`src/rtl/inst_loader.sv`:
```
// inst_loader: host program loader for the 64 x 16-bit instruction memory.
// Takes a byte stream (length byte, then big-endian word pairs), writes the
// words to consecutive addresses from 0 with the core held, then releases
// the core with a one-cycle restart pulse.
// Optional feature macro: LOADER_CHECKSUM_EN adds a trailing XOR checksum byte.
module inst_loader #(
    parameter int ADDR_W = 6,
    parameter int DATA_W = 16
) (
    input  logic              i_clk,
    input  logic              i_rst,
    input  logic              i_load_req,
    input  logic [7:0]        i_in_data,
    input  logic              i_in_valid,
    output logic              o_in_ready,
    output logic              o_wr_en,
    output logic [ADDR_W-1:0] o_wr_addr,
    output logic [DATA_W-1:0] o_wr_data,
    output logic              o_core_hold,
    output logic              o_core_restart,
    output logic              o_busy,
    output logic              o_done,
    output logic              o_error,
    output logic [ADDR_W:0]   o_word_count
);

    typedef enum logic [2:0] {
        S_IDLE,
        S_LEN,
        S_HI,
        S_LO,
        S_WRITE,
`ifdef LOADER_CHECKSUM_EN
        S_CHK,
`endif
        S_RELEASE
    } state_t;

    state_t            r_state;
    state_t            w_next;
    logic              w_in_ready;
    logic [ADDR_W:0]   r_n;        // words in this session, 1..64
    logic [ADDR_W:0]   w_wc_inc;
    logic              w_xfer;
    logic              w_len_ok;
    logic              w_last;
`ifdef LOADER_CHECKSUM_EN
    logic [7:0]        r_csum;     // running XOR of length and data bytes
`endif

    assign w_xfer     = i_in_valid & w_in_ready;
    assign w_len_ok   = (i_in_data[7:6] == 2'b00);
    assign w_wc_inc   = o_word_count + (ADDR_W+1)'(1);
    assign w_last     = (w_wc_inc == r_n);
    assign o_in_ready = w_in_ready;

    // State register.
    always_ff @(posedge i_clk) begin
        if (i_rst) r_state <= S_IDLE;
        else       r_state <= w_next;
    end

    // Next-state decode; in_ready is the only combinational output.
    always_comb begin
        w_next     = r_state;
        w_in_ready = 1'b0;
        case (r_state)
            S_IDLE:  if (i_load_req) w_next = S_LEN;
            S_LEN: begin
                w_in_ready = 1'b1;
                if (w_xfer) w_next = w_len_ok ? S_HI : S_IDLE;
            end
            S_HI: begin
                w_in_ready = 1'b1;
                if (w_xfer) w_next = S_LO;
            end
            S_LO: begin
                w_in_ready = 1'b1;
                if (w_xfer) w_next = S_WRITE;
            end
`ifdef LOADER_CHECKSUM_EN
            S_WRITE: w_next = w_last ? S_CHK : S_HI;
            S_CHK: begin
                w_in_ready = 1'b1;
                if (w_xfer) w_next = (i_in_data == r_csum) ? S_RELEASE : S_IDLE;
            end
`else
            S_WRITE: w_next = w_last ? S_RELEASE : S_HI;
`endif
            S_RELEASE: w_next = S_IDLE;
            default:   w_next = S_IDLE;
        endcase
    end

    // Registered outputs and session bookkeeping.
    always_ff @(posedge i_clk) begin
        if (i_rst) begin
            o_wr_en        <= 1'b0;
            o_wr_addr      <= '0;
            o_wr_data      <= '0;
            o_core_hold    <= 1'b1;
            o_core_restart <= 1'b0;
            o_busy         <= 1'b0;
            o_done         <= 1'b0;
            o_error        <= 1'b0;
            o_word_count   <= '0;
            r_n            <= '0;
`ifdef LOADER_CHECKSUM_EN
            r_csum         <= '0;
`endif
        end else begin
            o_wr_en        <= 1'b0;
            o_core_restart <= 1'b0;
            // busy tracks the state the FSM is entering, so it equals state != IDLE
            o_busy         <= (w_next != S_IDLE);
            case (r_state)
                S_IDLE: if (i_load_req) begin
                    o_core_hold  <= 1'b1;
                    o_done       <= 1'b0;
                    o_error      <= 1'b0;
                    o_word_count <= '0;
                end
                S_LEN: if (w_xfer) begin
                    // a zero length field encodes a full 64-word load
                    r_n <= (i_in_data[5:0] == 6'd0) ? (ADDR_W+1)'(64)
                                                    : (ADDR_W+1)'(i_in_data[5:0]);
                    if (!w_len_ok) o_error <= 1'b1;
`ifdef LOADER_CHECKSUM_EN
                    r_csum <= i_in_data;
`endif
                end
                S_HI: if (w_xfer) begin
                    o_wr_data[15:8] <= i_in_data;
`ifdef LOADER_CHECKSUM_EN
                    r_csum <= r_csum ^ i_in_data;
`endif
                end
                S_LO: if (w_xfer) begin
                    o_wr_data[7:0] <= i_in_data;
                    o_wr_en        <= 1'b1;
                    o_wr_addr      <= o_word_count[ADDR_W-1:0];
`ifdef LOADER_CHECKSUM_EN
                    r_csum <= r_csum ^ i_in_data;
`endif
                end
                S_WRITE: o_word_count <= w_wc_inc;
`ifdef LOADER_CHECKSUM_EN
                S_CHK: if (w_xfer && (i_in_data != r_csum)) o_error <= 1'b1;
`endif
                S_RELEASE: begin
                    o_core_restart <= 1'b1;
                    o_core_hold    <= 1'b0;
                    o_done         <= 1'b1;
                end
                default: ;
            endcase
        end
    end

endmodule

```
`config.mk`:
```
export PLATFORM = ihp-sg13g2
export DESIGN_NAME = inst_loader
export DESIGN_NICKNAME = d
export VERILOG_FILES = /design/src/rtl/inst_loader.sv
export SDC_FILE = /design/constraint.sdc
export NUM_CORES = 1
export LEC_CHECK = 0
export ABC_AREA = 1
export BUFFER_PORTS_ARGS = -buffer_cell sg13g2_buf_2
export CAP_MARGIN = 40
export CORE_ASPECT_RATIO = 1.5
export CORE_MARGIN = 22
export CORE_UTILIZATION = 59
export DETAILED_ROUTE_END_ITERATION = 8
export PLACE_DENSITY = 0.87
export SYNTH_ARGS = -nofsm -noshare
export SYNTH_HDL_FRONTEND = slang
export SYNTH_SLANG_ARGS = --single-unit
```
`constraint.sdc`:
```
create_clock -name i_clk -period 3.3 [get_ports i_clk]
set_input_delay 0.165 -clock i_clk [delete_from_list [all_inputs] [get_ports i_clk]]
set_output_delay 0.165 -clock i_clk [all_outputs]
set_load 0.1 [all_outputs]
```
==> run_results.csv, run 1 <==
group,metric,value,unit
global_routing,antenna_found_initial,0,
sta,hold_viol_final,0,
cts,clkSinkCount,45,
worst_setup_path,path_max_fanout,8,
sta,fin_tns_setup,0,ps
run_status,status,"completed",
yosys,ys_seq_area_frac,0.5579,
layout,fin_cells,364,
sta,drv_fanout,0,
power_and_ir_drop,total_power,0.001079,W
cts,postCtsSetupBuffers,0,
yosys,synth_top_area_cell,"dfrbpq_1",
layout,synthToLayoutAreaGrowth,22.73,%
worst_setup_path,arrival,1500,ps
sta,clock_skew,5.130,ps
sta,max_freq,0.7201,GHz
yosys,synth_area_per_cell,15.32,um2
worst_setup_path,worstPathRequired,3410,ps
detailed_routing,drt_pre_antenna_iters,4,
yosys,synthTopCellsByArea,"dfrbpq_1 (56%), a21oi_1 (8.0%), o21ai_1 (7.8%), inv_1 (6.2%), nand2_1 (5.9%)",
yosys,ys_top_cells_by_count,"dfrbpq_1 (45), inv_1 (45), a21oi_1 (35), o21ai_1 (34), nand2_1 (32)",
worst_setup_path,start_kind,"flip-flop",
min_path,hp-class,"input pin to flip-flop",
worst_setup_path,critPathKind,"flip-flop to flip-flop",
power_and_ir_drop,power.leakage,126.2,nW
detailed_routing,vias,1900,
power_and_ir_drop,peakVddDrop,0.001164,V
power_and_ir_drop,power_density,222.4,nW/um2
worst_setup_path,reg2reg_depth,10,
cts,cts_made_buffers,9,
min_path,whs_endpoint,"o_wr_en$_SDFF_PP0_",
sta,fin_crit_sh,0.4208,
global_routing,grt-ovfl-total,0,
sta,grt_setup_unrepaired,"no",
cts,clk_latency,230,ps
floorplanning,start_util,0.6027,
placed_design,postPlaceCellArea,4703,um2
yosys,ys_ff_latch,45,
cts,cts_tree,"done",
cts,postCtsHoldBufs,0,
placed_design,io_buffers,47,
power_and_ir_drop,switchingPower,0.0001966,W
sta,finalWorstPathRequiredPeriod,1389,ps
yosys,synth_ff_type,"dfrbpq_1",
worst_setup_path,critPathCaptureType,"flip-flop",
power_and_ir_drop,internal_power,0.0008818,W
layout,finalInstanceArea,4850,um2
power_and_ir_drop,pwr-share-seq,0.705,
cts,clk_pin_slew_worst_paths,50,ps
detailed_routing,drcViolationCount,0,
min_path,hold_depth,2,
yosys,post_synth_num_cell_types,27,
cts,max-clock-path-buffers,2,
placed_design,place_inst,352,
cts,htree_levels,3,
sta,worst_slew_pin_slew,382.7,ps
detailed_routing,via_per_inst,5.220,
cts,cts-root-buf,"buf_4",
worst_setup_path,rr_startpoint,"o_word_count[1]$_SDFFE_PP0P_",
worst_setup_path,regToRegEndpoint,"o_busy$_SDFF_PP0_",
detailed_routing,routedWlPerCell,20.12,um
global_routing,grt_max_degree,9,
floorplanning,design.core.area,6557,um2
yosys,synth.top_cell.area_share,0.5579,
power_and_ir_drop,combPwrFrac,0.093,
floorplanning,die_h,144.2,um
yosys,synth_area,3952,um2
flow_run,drv_cap,0,
worst_setup_path,rrSetupSlack,1910,ps
sta,finalMaxSlewViolations,0,
layout,fin_nets,375,
floorplanning,die_area,15980,um2
placed_design,gp_congestion,0.5256,
floorplanning,io_pins,48,
power_and_ir_drop,clkPwrFrac,0.202,
global_routing,grt_pass1_wl,11540,um
sta,slew-limit-headroom,0.8474,
floorplanning,die_w,110.8,um
detailed_routing,routed_wirelength,7324,um
power_and_ir_drop,switching_share,0.1823,
layout,layout-drive-gt1-share,0.1758,
cts,cts_resized,0,
placed_design,hpwl,5967,um
detailed_routing,drt_iter0_markers,170,
yosys,syn_inst,258,
floorplanning,nWellTaps,0,
detailed_routing,postRouteAntennaNets,0,
layout,fillers,328,
sta,whs,140.8,ps
layout,n_antenna_cell,0,
global_routing,grt_pass1_vias,1861,
min_path,min-delay-start,"i_rst",
global_routing,grt_usage,0.06667,
yosys,yosys_warnings,1,
sta,setup_viol,0,
floorplanning,rows,26,
-- registers in the layout, summed over array words and instances (netlist names), 3 cells and up --
register / flops
o_wr_data: 16
r_state: 3
r_n: 7
o_wr_addr: 6
o_word_count: 7
-- metrics by stage --
step | setup WS [ps] | utilization
floorplan | 1694 | -
global placement | 2003 | 0.7172
detailed placement | 1914 | 0.7172
CTS | 1911 | 0.7396
global route | 1771 | 0.7396
finish | 1911 | 0.7396
-- power by group through the flow --
| stage | combinational [W] | clock [W] | sequential, W |
|---|---|---|---|
| 2_1_floorplan | 0.0000457 | 0 | 0.000798 |
| 3_3_place_gp | 0.0000970 | 0 | 0.000770 |
| 3_5_place_dp | 0.0000990 | 0 | 0.000771 |
| 4_1_cts | 0.0000997 | 0.000225 | 0.000761 |
| 5_1_grt | 0.000109 | 0.000243 | 0.000761 |
| 6_report | 0.000100 | 0.000217 | 0.000761 |
-- per-layer routing --
metal / routed length [um] / vias to the layer above / track usage
Metal3: 2781 / 44 / 0.08489
Metal2: 4215 / 817 / 0.1954
Metal4: 327 / 0 / 0
Metal1: - / 1039 / -
Metal5: 0 / - / 0
-- logic make-up (layout without fill, tap and decap cells) --
family                 after synthesis  count (layout)  share of synthesized area
buffers and inverters               57             119                    0.08816
AND/OR/NAND/NOR                     80              80                     0.1736
other                                1              45                   0.001837
AO/OA/AOI/OAI                       72              72                     0.1676
flip-flops                          45              45                     0.5579
XOR/XNOR                             3               3                    0.01102
-- how the worst max path moves through the flow --
stage	start	to	cells after the start
6_report	o_word_count[1]$_SDFFE_PP0P_	o_busy$_SDFF_PP0_	10
5_1_grt	o_word_count[1]$_SDFFE_PP0P_	o_busy$_SDFF_PP0_	10
4_1_cts	o_word_count[1]$_SDFFE_PP0P_	o_busy$_SDFF_PP0_	10
3_5_place_dp	o_word_count[1]$_SDFFE_PP0P_	o_busy$_SDFF_PP0_	10
3_3_place_gp	o_word_count[1]$_SDFFE_PP0P_	o_busy$_SDFF_PP0_	11
2_1_floorplan	o_word_count[0]$_SDFFE_PP0P_	o_busy$_SDFF_PP0_	12
-- cells in the final DEF, fill, tap and decap left out, drive strengths merged --
master,n
and2,1
nor2,12
tiehi,45
a22oi,1
nand3b,2
inv,49
nand4,2
xnor2,2
nand3,15
nor2b,2
o21ai,34
nor4,1
dfrbpq,45
nand2b,4
buf,70
nand2,34
nor3,7
a21oi,35
xor2,1
a21o,2
-- critical path, stage by stage (launching register included) --
cell	delay, ps
dfrbpq_1	260
nand3_1	220
nor2_2	120
nand2_1	120
nand2_1	70
nand2_1	70
xnor2_1	110
nand2_2	60
nor3_2	40
nor3_1	140
nand2_2	70
-- final cells by class --
cell class | instances | area [um2] | area share
Sequential cell | 45 | 2205 | 0.4545
Multi-Input combinational cell | 155 | 1392 | 0.2869
Timing Repair Buffer | 61 | 528.0 | 0.1089
Tie cell | 45 | 326.6 | 0.06734
Inverter | 46 | 252.2 | 0.05200
Clock buffer | 9 | 130.6 | 0.02694
Clock inverter | 3 | 16.33 | 0.003367
Power figures use the tool's default switching activity.
==> run 2, diff against run 1 <==
--- a/config.mk
+++ b/config.mk
@@ -10,9 +10,9 @@
 export CAP_MARGIN = 40
 export CORE_ASPECT_RATIO = 1.5
 export CORE_MARGIN = 22
-export CORE_UTILIZATION = 59
+export CORE_UTILIZATION = 55
 export DETAILED_ROUTE_END_ITERATION = 8
-export PLACE_DENSITY = 0.87
+export PLACE_DENSITY = 0.82
 export SYNTH_ARGS = -nofsm -noshare
 export SYNTH_HDL_FRONTEND = slang
 export SYNTH_SLANG_ARGS = --single-unit
==> constraint.sdc (replaced) <==
create_clock -name i_clk -period 1.35 [get_ports i_clk]
set_input_delay 0.0675 -clock i_clk [delete_from_list [all_inputs] [get_ports i_clk]]
set_output_delay 0.0675 -clock i_clk [all_outputs]
set_load 0.1 [all_outputs]
==> run 2 against run 1 <==
  * Clock power rose to 2.7 times the previous value
  * Combinational power rose to 2.5 times the previous value
  * Register-to-register slack got worse by 1900 ps
  * Largest cell class unchanged
==> run_results.csv, run 2 (same netlist as run 1, synthesis figures left out) <==
group,metric,value,unit
run_status,status,"completed",
flow_run,drv_cap,0,
power_and_ir_drop,pwr-share-seq,0.690,
layout,regMostFlops,"o_wr_data",
worst_setup_path,max_stage_delay,230,ps
global_routing,grt_pass1_vias,1835,
sta,finalWorstPathRequiredPeriod,1311,ps
detailed_routing,drcViolationCount,0,
worst_setup_path,slowest_stage,"dfrbpq_2",
layout,finalInstanceArea,5013,um2
global_routing,gr-usage-metal3,0.08220,
worst_setup_path,arrival,1420,ps
min_path,hold_depth,2,
layout,final_cell_mix,"buf_2 (49), inv_1 (48), tiehi (45)",
worst_setup_path,start_kind,"flip-flop",
detailed_routing,drt_pre_antenna_iters,4,
global_routing,metal2_usage,0.1898,
power_and_ir_drop,power.leakage,151.4,nW
detailed_routing,drt_iter0_markers,165,
sta,worst_slew_pin_slew,382.4,ps
power_and_ir_drop,power_density,537.4,nW/um2
power_and_ir_drop,switchingPower,0.0005029,W
cts,max-clock-path-buffers,2,
worst_setup_path,cp.depth,12,
global_routing,grt_usage,0.06502,
floorplanning,die_h,147.8,um
layout,fin_cells,380,
placed_design,io_buffers,47,
layout,final_common_cell,"buf_2",
power_and_ir_drop,clkPwrFrac,0.217,
power_and_ir_drop,combPwrFrac,0.093,
power_and_ir_drop,switching_share,0.1867,
worst_setup_path,reg2reg_depth,12,
layout,fin_nets,387,
layout,layout-drive-gt1-share,0.2079,
sta,fin_crit_sh,0.9708,
worst_setup_path,crit_top_cell,"nor2_2",
cts,clk_latency,230,ps
cts,clkSinkCount,45,
worst_setup_path,worstPathCellList,"nand3_1 > nor2_2 > nand3_1 > buf_1 > nand2b_2 > nand2_1 > nand2_1 > nand2_2 > nor2_2 > nor2_2 > nor2b_2 > nand2_2",
detailed_routing,vias,1958,
layout,n_antenna_cell,0,
layout,synthToLayoutAreaGrowth,26.86,%
sta,setup_slack,39.46,ps
sta,hold_viol_final,0,
worst_setup_path,cp_top_family,"simple AND/OR/NAND/NOR gates",
worst_setup_path,worstPathRequired,1460,ps
global_routing,grt-ovfl-total,0,
detailed_routing,postRouteAntennaNets,0,
worst_setup_path,path_buf_inv,1,
floorplanning,die_w,113.2,um
layout,fillers,342,
cts,postCtsHoldBufs,0,
min_path,hp-class,"input pin to flip-flop",
worst_setup_path,critPathKind,"flip-flop to flip-flop",
sta,max_freq,0.7630,GHz
placed_design,pre_cts_slack,45.76,ps
sta,drv_fanout,0,
floorplanning,nWellTaps,0,
floorplanning,rows,27,
placed_design,postPlaceCellArea,4732,um2
worst_setup_path,critPathCaptureType,"flip-flop",
cts,clk_pin_slew_worst_paths,50,ps
floorplanning,design.core.area,7054,um2
global_routing,grt_max_degree,9,
detailed_routing,via_per_inst,5.153,
layout,largest_reg_flops,16,
global_routing,grt_pass1_wl,11410,um
placed_design,hpwl,6121,um
cts,cts_made_buffers,9,
power_and_ir_drop,peakVddDrop,0.006172,V
sta,setup_viol,0,
global_routing,grt_busiest_layer,"Metal2",
sta,slew-limit-headroom,0.8475,
sta,grt_setup_unrepaired,"yes",
sta,clock_skew,6.524,ps
global_routing,metal4_usage,0.001734,
cts,cts-root-buf,"buf_4",
power_and_ir_drop,internal_power,0.002191,W
cts,cts_tree,"done",
floorplanning,start_util,0.5602,
floorplanning,die_area,16730,um2
detailed_routing,routedWlPerCell,20.32,um
placed_design,gp_congestion,0.4947,
cts,htree_levels,3,
worst_setup_path,path_max_fanout,7,
floorplanning,io_pins,48,
layout,reg_top3,"o_wr_data x16, o_word_count x7, r_n x7",
detailed_routing,routed_wirelength,7721,um
sta,whs,49.86,ps
sta,finalMaxSlewViolations,0,
global_routing,antenna_found_initial,0,
placed_design,place_inst,355,
[run 2: cell count changes in the layout (fill, tap and decap cells not counted)]
cell and delta:
buf_1 +14, buf_2 +2, dfrbpq_1 -4, nand2_2 +6
nor3_2 +1, nor3_1 -1, nor2_2 +2, nor2_1 -2
dfrbpq_2 +4, nand2_1 -6
[run 2: cell type report]
cell class / instances / area, um2 / area share
Timing Repair Buffer: 73 / 618.7 / 0.1234
Tie cell: 45 / 326.6 / 0.06515
Sequential cell: 45 / 2212 / 0.4412
Clock buffer: 13 / 159.7 / 0.03185
Clock inverter: 3 / 16.33 / 0.003257
Inverter: 46 / 252.2 / 0.05031
Multi-Input combinational cell: 155 / 1428 / 0.2848
[run 2: path summary, 6_finish.rpt]
kind | start | to | slack, ps
worst max-delay path | o_word_count[1]$_SDFFE_PP0P_ | o_busy$_SDFF_PP0_ | 40
worst min-delay path | i_rst | o_wr_en$_SDFF_PP0_ | 50
worst max register to register | o_word_count[1]$_SDFFE_PP0P_ | o_busy$_SDFF_PP0_ | 40
worst min register to register | o_wr_data[11]$_SDFFE_PP0P_ | o_wr_data[11]$_SDFFE_PP0P_ | 290
[run 2: timing repair]
item | CTS | global route
gates resized for setup | 0 | 11
endpoints found under the setup margin | 0 | 4
setup buffers | 0 | 9
[run 2: power groups by stage]
stage | logic (W) | registers [W] | clock network [W]
3_3_place_gp | 0.000237 | 0.00188 | 0
6_report | 0.000251 | 0.00186 | 0.000583
3_5_place_dp | 0.000244 | 0.00188 | 0
2_1_floorplan | 0.000112 | 0.00195 | 0
4_1_cts | 0.000245 | 0.00186 | 0.000601
5_1_grt | 0.000271 | 0.00186 | 0.000641
[run 2: per-layer routing]
layer / share of wire / wire length (um)
Metal2: 0.56 / 4359
Metal3: 0.37 / 2830
Metal4: 0.069 / 531
Metal5: 0 / 0
[run 2: worst register-to-register path: stages (launching register included)]
cell and delay (ps):
dfrbpq_2 230, nand3_1 190, nor2_2 130, nand3_1 110, buf_1 110, nand2b_2 50
nand2_1 50, nand2_1 50, nand2_2 70, nor2_2 70, nor2_2 40, nor2b_2 70
nand2_2 50
[run 2: stage by stage]
stage / util / total power [W] / TNS [ps]
6_report: 0.7106 / 0.002694 / 0
5_1_grt: 0.7106 / 0.002773 / -185.6
4_1_cts: 0.6957 / 0.002706 / 0
3_5_place_dp: 0.6708 / 0.002128 / 0
3_3_place_gp: 0.6708 / 0.002121 / 0
2_1_floorplan: - / 0.002062 / -183.0
